[src/rtl/alu_share_arbiter.sv]
// Round-robin share of one combinational ALU between two requesters.
// Each operation runs accept (IDLE) -> EXEC (drive ALU, capture) -> RESP (hold until owner acks).
module alu_share_arbiter #(
  parameter int WIDTH  = 32,
  parameter int CTRL_W = 4,
  parameter int CNT_W  = 16
) (
  input  logic              clk,
  input  logic              reset,
  input  logic              req0_valid,
  output logic              req0_ready,
  input  logic [WIDTH-1:0]  req0_a,
  input  logic [WIDTH-1:0]  req0_b,
  input  logic [CTRL_W-1:0] req0_ctrl,
  input  logic              req1_valid,
  output logic              req1_ready,
  input  logic [WIDTH-1:0]  req1_a,
  input  logic [WIDTH-1:0]  req1_b,
  input  logic [CTRL_W-1:0] req1_ctrl,
  output logic              rsp0_valid,
  input  logic              rsp0_ack,
  output logic              rsp1_valid,
  input  logic              rsp1_ack,
  output logic [WIDTH-1:0]  rsp_result,
  output logic              rsp_zero,
  output logic [WIDTH-1:0]  alu_in1,
  output logic [WIDTH-1:0]  alu_in2,
  output logic [CTRL_W-1:0] alu_ctrl,
  input  logic [WIDTH-1:0]  alu_result,
  input  logic              alu_zero,
  output logic              busy,
  output logic [CNT_W-1:0]  op_count
);

  typedef enum logic [1:0] {IDLE = 2'd0, EXEC = 2'd1, RESP = 2'd2} state_t;

  typedef struct packed {
    logic [WIDTH-1:0]  a;
    logic [WIDTH-1:0]  b;
    logic [CTRL_W-1:0] ctrl;
  } op_t;

  state_t           state_q, state_d;
  op_t              op_q, op_d;
  logic             owner_q, owner_d;
  logic             last_q, last_d;
  logic [WIDTH-1:0] res_q, res_d;
  logic             zero_q, zero_d;
  logic [CNT_W-1:0] cnt_q, cnt_d;

  logic [1:0] vld, ack, gnt_oh, own_oh, rdy, rsp_vld;
  op_t  [1:0] req_op;
  logic       gnt_any, gnt_id;

  assign vld       = {req1_valid, req0_valid};
  assign ack       = {rsp1_ack, rsp0_ack};
  assign req_op[0] = {req0_a, req0_b, req0_ctrl};
  assign req_op[1] = {req1_a, req1_b, req1_ctrl};

  // On a tie the requester not served last wins; a lone requester always wins.
  always_comb begin
    gnt_any = |vld;
    gnt_id  = (&vld) ? ~last_q : vld[1];
    gnt_oh  = gnt_any ? (gnt_id ? 2'b10 : 2'b01) : 2'b00;
    own_oh  = owner_q ? 2'b10 : 2'b01;
  end

  always_comb begin
    state_d = state_q;
    op_d    = op_q;
    owner_d = owner_q;
    last_d  = last_q;
    res_d   = res_q;
    zero_d  = zero_q;
    cnt_d   = cnt_q;
    case (state_q)
      IDLE: begin
        if (gnt_any) begin
          op_d    = req_op[gnt_id];
          owner_d = gnt_id;
          last_d  = gnt_id;
          state_d = EXEC;
        end
      end
      EXEC: begin
        res_d   = alu_result;
        zero_d  = alu_zero;
        state_d = RESP;
      end
      RESP: begin
        if (ack[owner_q]) begin
          cnt_d   = (&cnt_q) ? cnt_q : cnt_q + 1'b1;
          state_d = IDLE;
        end
      end
      default: state_d = IDLE;
    endcase
  end

  always_ff @(posedge clk or posedge reset) begin
    if (reset) begin
      state_q <= IDLE;
      op_q    <= '0;
      owner_q <= 1'b0;
      last_q  <= 1'b1;
      res_q   <= '0;
      zero_q  <= 1'b0;
      cnt_q   <= '0;
    end else begin
      state_q <= state_d;
      op_q    <= op_d;
      owner_q <= owner_d;
      last_q  <= last_d;
      res_q   <= res_d;
      zero_q  <= zero_d;
      cnt_q   <= cnt_d;
    end
  end

  assign rdy     = {2{state_q == IDLE}} & gnt_oh;
  assign rsp_vld = {2{state_q == RESP}} & own_oh;

  assign req0_ready = rdy[0];
  assign req1_ready = rdy[1];
  assign rsp0_valid = rsp_vld[0];
  assign rsp1_valid = rsp_vld[1];
  assign rsp_result = res_q;
  assign rsp_zero   = zero_q;

  // Operands stay on the ALU inputs; only the control code is gated to the ALU default outside EXEC.
  assign alu_in1  = op_q.a;
  assign alu_in2  = op_q.b;
  assign alu_ctrl = (state_q == EXEC) ? op_q.ctrl : '0;
  assign busy     = (state_q != IDLE);
  assign op_count = cnt_q;

endmodule
[config.mk]
export PLATFORM = ihp-sg13g2
export DESIGN_NAME = alu_share_arbiter
export DESIGN_NICKNAME = d
export VERILOG_FILES = /design/src/rtl/alu_share_arbiter.sv
export SDC_FILE = /design/constraint.sdc
export NUM_CORES = 1
export LEC_CHECK = 0
export ABC_AREA = 1
export BUFFER_PORTS_ARGS = -buffer_cell sg13g2_buf_2
export CELL_PAD_IN_SITES_DETAIL_PLACEMENT = 0
export CELL_PAD_IN_SITES_GLOBAL_PLACEMENT = 1
export CORE_MARGIN = 20
export CORE_UTILIZATION = 39
export DETAILED_ROUTE_END_ITERATION = 10
export HOLD_SLACK_MARGIN = 0.1
export PLACE_DENSITY = 0.95
export SLEW_MARGIN = 5
export SYNTH_ARGS = -nofsm -noshare
export SYNTH_HDL_FRONTEND = slang
export SYNTH_SLANG_ARGS = --single-unit
export TNS_END_PERCENT = 30
[constraint.sdc]
create_clock -name clk -period 8.5 [get_ports clk]
set_clock_uncertainty 0.1 [all_clocks]
set_input_delay 1.7 -clock clk [delete_from_list [all_inputs] [get_ports clk]]
set_output_delay 1.7 -clock clk [all_outputs]
set_load 0.005 [all_outputs]
==> Word level (Yosys, flattened, before mapping) <==
Cells that the tools add are included.
{ "word_totals": {"reg_bits": 121, "inputBits": 175, "output_inout_bits": 122, "word_cells": 40} }
{ "op_classes": {"add_sub_neg": 1, "magnitude_cmp": 2, "n_eq_ne": 4, "n_mux": 12, "bitwise": 4, "reduce_logical": 8} }
{ "ops": {"columns": ["cell", "n"], "rows": [
  ["2-to-1 mux 68 bit", 2],
  ["adder 16 x 1 -> 16 bit, second input constant", 1],
  ["AND reduction 16 bit", 1],
  ["2-to-1 mux 2 bit", 5],
  ["case mux 2 bit (3 select lines)", 1],
  ["AND reduction 2 bit", 3],
  ["AND 2 bit", 2],
  ["< comparator 1 x 2 -> 1 bit, second input constant", 2],
  ["2-to-1 mux 4 bit", 1],
  ["inequality test 2 bit, second input constant", 2],
  ["2-to-1 mux 1 bit", 3],
  ["AND reduction 3 bit", 1],
  ["== test 2 x 1 -> 1 bit, second input constant", 1],
  ["== test 2 bit, second input constant", 1],
  ["logical NOT 2 bit", 1],
  ["NOT 1 bit", 2],
  ["nonzero test 2 bit", 1],
  ["OR reduction 2 bit", 1]
]} }

==> Logic depth before layout (Yosys ltp) <==
Gate-level depths: netlist of run 1.
{ "logic_depth": {"ltp_word": 5, "ltp_mapped": 12, "depth_no_buf": 11} }

==> Worst setup path before layout of run 1 <==
OpenSTA, ideal clock, no wires.
{ "synth_timing": {"path_kind": "input to output", "from": "input port req0_valid", "to": "output port req0_ready", "arrival_ns": 2.155, "required_ns": 6.700, "slack_ns": 4.545, "stages": 5, "n_path_buf": 3, "cell_sequence": "o21ai_1 > buf_1 > nor2_1 > buf_2 > buf_1"} }
{ "synth_via": {"elab_chain_cells": 5, "elab_cells_between_ends": 6, "cone_classes": "mux: 3; bitwise: 1; reduce/logical: 2"} }
{ "synth_lines": {"columns": ["element", "line_no", "text"], "rows": [
  ["start: declaration", "10", "input logic req0_valid,"],
  ["AND reduction 2 bit", "63", "gnt_id = (&vld) ? ~last_q : vld[1];"],
  ["2-to-1 mux 1 bit", "63", null],
  ["2-to-1 mux 2 bit", "64", "gnt_oh = gnt_any ? (gnt_id ? 2'b10 : 2'b01) : 2'b00;"],
  ["2-to-1 mux 2 bit *", "64", null],
  ["AND 2 bit *", "120", "assign rdy = {2{state_q == IDLE}} & gnt_oh;"],
  ["end: declaration", "11", "output logic req0_ready,"]
]} }
Mark *: on every way between the ends. The rest lies on a longest branch, timed or not.

==> Worst setup path after layout of run 1 <==
Same ends and word-level chain as after synthesis.

==> flow_summary.ini, run 1 <==
[synthesis]
synth_area_um2 = 10080
yosys_warnings = 1
synth_top_area_share_pct = 58.83
syn-num-nets = 769
synth-seq-area-share_pct = 58.83
synthTopCellsByArea = dfrbpq_1 59%, nand2_1 12%, buf_1 6.5%
synth-main-ff-cell = dfrbpq_1
synth-seq-cells = 121
synth_top_area_cell = dfrbpq_1
synthCells = 594
netlist-cell-type-count = 26
synth.avg_cell_area_um2 = 16.96

[final_layout]
stdcell_area_um2 = 13990
multiInputGateArea_um2 = 3230
syn2layout_area_growth_pct = 38.87
fillers = 1346
fin_cells = 908
seq_area_um2 = 5928
fin_nets = 1078
drive_gt1_share_pct = 39.10
antenna_cells = 0

[grt]
grt_max_degree = 17
antenna_found_initial = 0
grt_pass1_vias = 5171
grt_use_metal3_pct = 14.67
grtUsagemetal4_pct = 0
grt_use_total_pct = 8.928
use_metal2_pct = 21.77
gr-total-overflow = 0
grt_first_pass_wirelength_um = 39300
busiest_layer = Metal2

[drt]
vias_per_cell = 5.318
routed_wl_um = 27310
firstDrtPassIters = 4
ant_nets = 0
wl_per_cell_um = 30.07
num_vias = 4829
drc = 0
first_iter_violations = 165

[min_path]
hold_path_class = reg2reg
whs_endpoint = op_count[7]
min_from = op_count[7]
worstHoldPathCells = 1

[sta]
tns_ns = 0
setup_viol = 0
worstMarginPinSlew_ns = 0.3950
fmax_ghz = 0.2325
drv_fanout = 1
layout_min_cycle_time_ns = 4.302
holdWs_ns = 0.1900
drv_slew = 0
finalHoldViolCount = 0
timing.final.crit_share_pct = 50.61
rsz0062_at_grt = no
slew-limit-headroom_pct = 84.25

[die]
tap_cells = 0
die_area_um2 = 40300
die_h_um = 200.7
row_count = 41
die_x_um = 200.7
ios = 297
start_util_pct = 40.56
core_area_um2 = 24850

[clock_network]
postCtsHoldBufs = 0
max-clock-path-buffers = 3
cts_made_buffers = 49
clk_pin_slew_worst_paths_ns = 0.02
cts_setup_buffers = 0
clk_latency_ns = 0.37
cts.sinks = 121
cts-root-buf = buf_8
cts-resized-gates = 0
cts_tree = done
htree_levels = 5

[worst_setup_path]
crit_path_end_kind = output pin
r2r-end = alu_in2[9]
worstPathArrival_ns = 2.50
critPathLaunchType = primary input
crit_start = req0_valid
crit_path_max_fanout = 8
timing.rr.start = state_q[0]
crit_path_top_delay_cell = nor2_1
r2r_slack_ns = 6.16
crit_path_frequent_cell = buf_2
crit_chain = buf_2, o21ai_1, nor2_1, buf_2
reg2regPathDepth = 10
cpPeakStageDelay_ns = 0.38
worstPathRequired_ns = 6.70
worstSetupPathType = in2out

[place]
port_buffers = 296
place_area_um2 = 12450
place.gp.congestion = 0.6113
place_hpwl_um = 21930
place_inst = 852

[power_and_ir_drop]
ir_drop_uv = 2649
powerDensity_nw_per_um2 = 186.6
static-leakage-power_nw = 791.8

[run_status]
status = finished, violations left
violations = fanout limit

[run]
max_cap_viol_count = 0
-- worst max-delay path, delay by kind of cell --
family                 cells  cell delay (ns)
buffers and inverters      2             0.25
AO/OA/AOI/OAI              1             0.17
AND/OR/NAND/NOR            1             0.38
-- report_power, final --
part	internal [W]	total, W	switching (W)
clock network	0.000559	0.000779	0.000219
logic	0.000313	0.000615	0.000301
registers	0.00113	0.00122	0.0000883
total	0.00200	0.00261	0.000609
-- placed cells by master (no fill, tap or decap), drive strengths merged, types with 3 or more instances in the layout --
master  netlist  routed
a21oi         3       3
a22oi        17      17
buf          93     400
dfrbpq      121     121
inv          38      45
mux2         33      33
nand2       167     167
nand3        60      60
nand4         3       3
nor2          7       7
nor2b         5       5
nor3          6       6
o21ai        25      25
xnor2         9       9
-- sequential cells by signal (all words and copies together) (netlist names) --
name,flops
alu_in1,32
owner_q,1
op_count,16
last_q,1
alu_in2,32
rsp_zero,1
state_q,2
op_q,4
rsp_result,32
-- worst max-delay path by stage --
stage / cells after the start / endpoint / slack, ns
6_report: 4 / req0_ready / 4.20
2_1_floorplan: 1 / alu_in1[0] / 4.42
3_3_place_gp: 4 / req0_ready / 4.23
4_1_cts: 4 / req0_ready / 4.17
3_5_place_dp: 4 / req0_ready / 4.17
5_1_grt: 4 / req0_ready / 4.10
-- per-stage QoR --
step	setup slack, ns	total power, W	utilization [%]
after floorplan	4.420	0.001565	-
after global placement	4.225	0.001830	50.12
after detailed placement	4.168	0.001846	50.12
after CTS	4.169	0.002635	56.32
after global routing	4.100	0.002743	56.32
final	4.198	0.002612	56.32
-- final cells by class --
| class | count | area share [%] |
|---|---|---|
| flip-flops and latches | 121 | 42.36 |
| multi-input cells | 342 | 23.08 |
| repair buffers | 351 | 22.04 |
| clock buffers | 49 | 10.75 |
| inverters | 38 | 1.504 |
| clock inverters | 7 | 0.2723 |
-- layer usage --
metal	wire [um]	vias up
Metal2	14150	2185
Metal5	0	-
Metal1	-	2585
Metal3	12690	59
Metal4	465	0
-- cell families after synthesis --
group,Yosys count,synth area share (%)
AO/OA/AOI/OAI,45,4.351
XOR/XNOR,11,1.585
buffers and inverters,131,9.129
flip-flops,121,58.83
multiplexers,33,5.942
AND/OR/NAND/NOR,253,20.17
-- Yosys cell counts (2+ instances only) --
| library cell | count |
|---|---|
| a21oi_1 | 3 |
| a22oi_1 | 17 |
| buf_1 | 90 |
| buf_8 | 2 |
| dfrbpq_1 | 121 |
| inv_1 | 36 |
| inv_2 | 2 |
| mux2_1 | 33 |
| nand2_1 | 164 |
| nand2_2 | 3 |
| nand3_1 | 60 |
| nand4_1 | 3 |
| nor2_1 | 6 |
| nor2b_1 | 5 |
| nor3_1 | 3 |
| nor3_2 | 3 |
| o21ai_1 | 25 |
| xnor2_1 | 9 |
| xor2_1 | 2 |
No activity file was read; power rests on OpenSTA's default activity.
==> run 2, diff against run 1 <==
--- a/config.mk
+++ b/config.mk
@@ -10,10 +10,10 @@
 export CELL_PAD_IN_SITES_DETAIL_PLACEMENT = 0
 export CELL_PAD_IN_SITES_GLOBAL_PLACEMENT = 1
 export CORE_MARGIN = 20
-export CORE_UTILIZATION = 39
+export CORE_UTILIZATION = 33
 export DETAILED_ROUTE_END_ITERATION = 10
 export HOLD_SLACK_MARGIN = 0.1
-export PLACE_DENSITY = 0.95
+export PLACE_DENSITY = 0.86
 export SLEW_MARGIN = 5
 export SYNTH_ARGS = -nofsm -noshare
 export SYNTH_HDL_FRONTEND = slang
==> constraint.sdc (replaced) <==
create_clock -name clk -period 3.59 [get_ports clk]
set_clock_uncertainty 0.1 [all_clocks]
set_input_delay 0.718 -clock clk [delete_from_list [all_inputs] [get_ports clk]]
set_output_delay 0.718 -clock clk [all_outputs]
set_load 0.005 [all_outputs]
==> run 2 against run 1 <==
The run still ends with fanout limit unresolved. Largest cell class unchanged. Flip-flop and latch count unchanged. Sequential power rose by 140%. Sequential share of layout area about the same. Design area barely moved.
==> flow_summary.ini, run 2 (synthesized netlist as in run 1, its figures left out) <==
[clock_network]
cts-root-buf = buf_8
cts_made_buffers = 49
clk_pin_slew_worst_paths_ns = 0.02
clk_latency_ns = 0.36
postCtsHoldBufs = 0
cts-resized-gates = 0
cts.sinks = 121
htree_levels = 5
cts_setup_buffers = 0
max-clock-path-buffers = 3
cts_tree = done

[die]
start_util_pct = 34.00
die_area_um2 = 46120
die_x_um = 214.8
row_count = 45
core_area_um2 = 29640
die_h_um = 214.8
ios = 297
tap_cells = 0

[sta]
tns_ns = 0
timing.final.crit_share_pct = 64.12
worstMarginPinSlew_ns = 0.3131
rsz0062_at_grt = no
layout_min_cycle_time_ns = 2.302
setup_viol = 0
drv_slew = 0
fmax_ghz = 0.4344
finalHoldViolCount = 0
slew-limit-headroom_pct = 87.51
setup_slack_ns = 1.288
drv_fanout = 1

[worst_setup_path]
worstPathRequired_ns = 2.77
worstPathArrival_ns = 1.48
critPathLaunchType = register
worstSetupPathType = reg2out
cpPeakStageDelay_ns = 0.32
crit_path_end_kind = output pin
crit_path_max_fanout = 7
crit_path_frequent_cell = nor2_1
crit_chain = nor2_1, o21ai_1, nor2_1, buf_2
crit_path_top_delay_cell = nor2_1

[power_and_ir_drop]
ir_drop_uv = 24120
powerDensity_nw_per_um2 = 443.7
finalPower_w = 0.006213
static-leakage-power_nw = 1089

[place]
port_buffers = 296
place_hpwl_um = 22500
pre_cts_ws_ns = 1.203
place_area_um2 = 12460
place.gp.congestion = 0.6159

[run_status]
status = finished, violations left
violations = fanout limit

[final_layout]
antenna_cells = 0
drive_gt1_share_pct = 39.05
syn2layout_area_growth_pct = 38.94
fillers = 1717
final_cell_mix = 296 x buf_2, 164 x nand2_1, 121 x dfrbpq_1
utilization_pct = 47.24
fin_nets = 1079
stdcell_area_um2 = 14000
layout_commonest_cell = buf_2

[run]
max_cap_viol_count = 0

[min_path]
hold_path_class = reg2reg

[drt]
routed_wl_um = 27910
drc = 0
firstDrtPassIters = 4
num_vias = 4925
wl_per_cell_um = 30.71
vias_per_cell = 5.418
first_iter_violations = 214
ant_nets = 0

[grt]
grt_max_degree = 17
grt_pass1_vias = 5416
grt_first_pass_wirelength_um = 40700
antenna_found_initial = 0
grt_use_total_pct = 8.031
gr-total-overflow = 0
-- run 2: changes by cell type in the layout (fill, tap and decap cells not counted) --
cell,previous run,this run
buf_1,55,56
-- run 2: routing by layer --
metal	track usage [%]	up-vias	wire length, um
Metal3	13.95	50	13520
Metal4	0.08703	0	237
Metal5	0	-	0
Metal2	18.55	2293	14160
Metal1	-	2582	-
-- run 2: cell type report --
cell class / count / area [um^2] / area share, %
Clock buffer: 49 / 1504 / 10.74
Clock inverter: 7 / 38.10 / 0.2721
Inverter: 38 / 210.5 / 1.503
Multi-Input combinational cell: 342 / 3230 / 23.07
Sequential cell: 121 / 5928 / 42.34
Timing Repair Buffer: 352 / 3092 / 22.08
-- run 2: worst max-delay path: cells and delay by family (launching register included) --
family / cells / cell delay, ns
compound gates: 1 / 0.23
buf+inv: 1 / 0.17
flops: 1 / 0.22
simple gates: 2 / 0.52
-- run 2: worst paths after layout --
path / start / end / slack [ns] / cells after the start
worst min register to register: op_count[7] / op_count[7] / 0.19 / 1
max in group asynchronous: reset / alu_in1[11] / 1.95 / 5
worst min-delay path: op_count[7] / op_count[7] / 0.19 / 1
worst max-delay path: state_q[0] / req0_ready / 1.29 / 4
min in group asynchronous: reset / owner_q / 0.67 / 2
worst max register to register: state_q[0] / alu_in2[15] / 1.63 / 8
-- run 2: power by group --
part	switching, W	internal, W
registers	0.000207	0.00267
logic	0.000737	0.000743
clock network	0.000527	0.00132
-- run 2: per-stage QoR --
stage               hold WS [ns]  cells
floorplan                 0.1777    594
global placement          0.1864    853
detailed placement        0.1844    853
CTS                       0.1917    909
global route              0.2046    909
finish                    0.1890    909
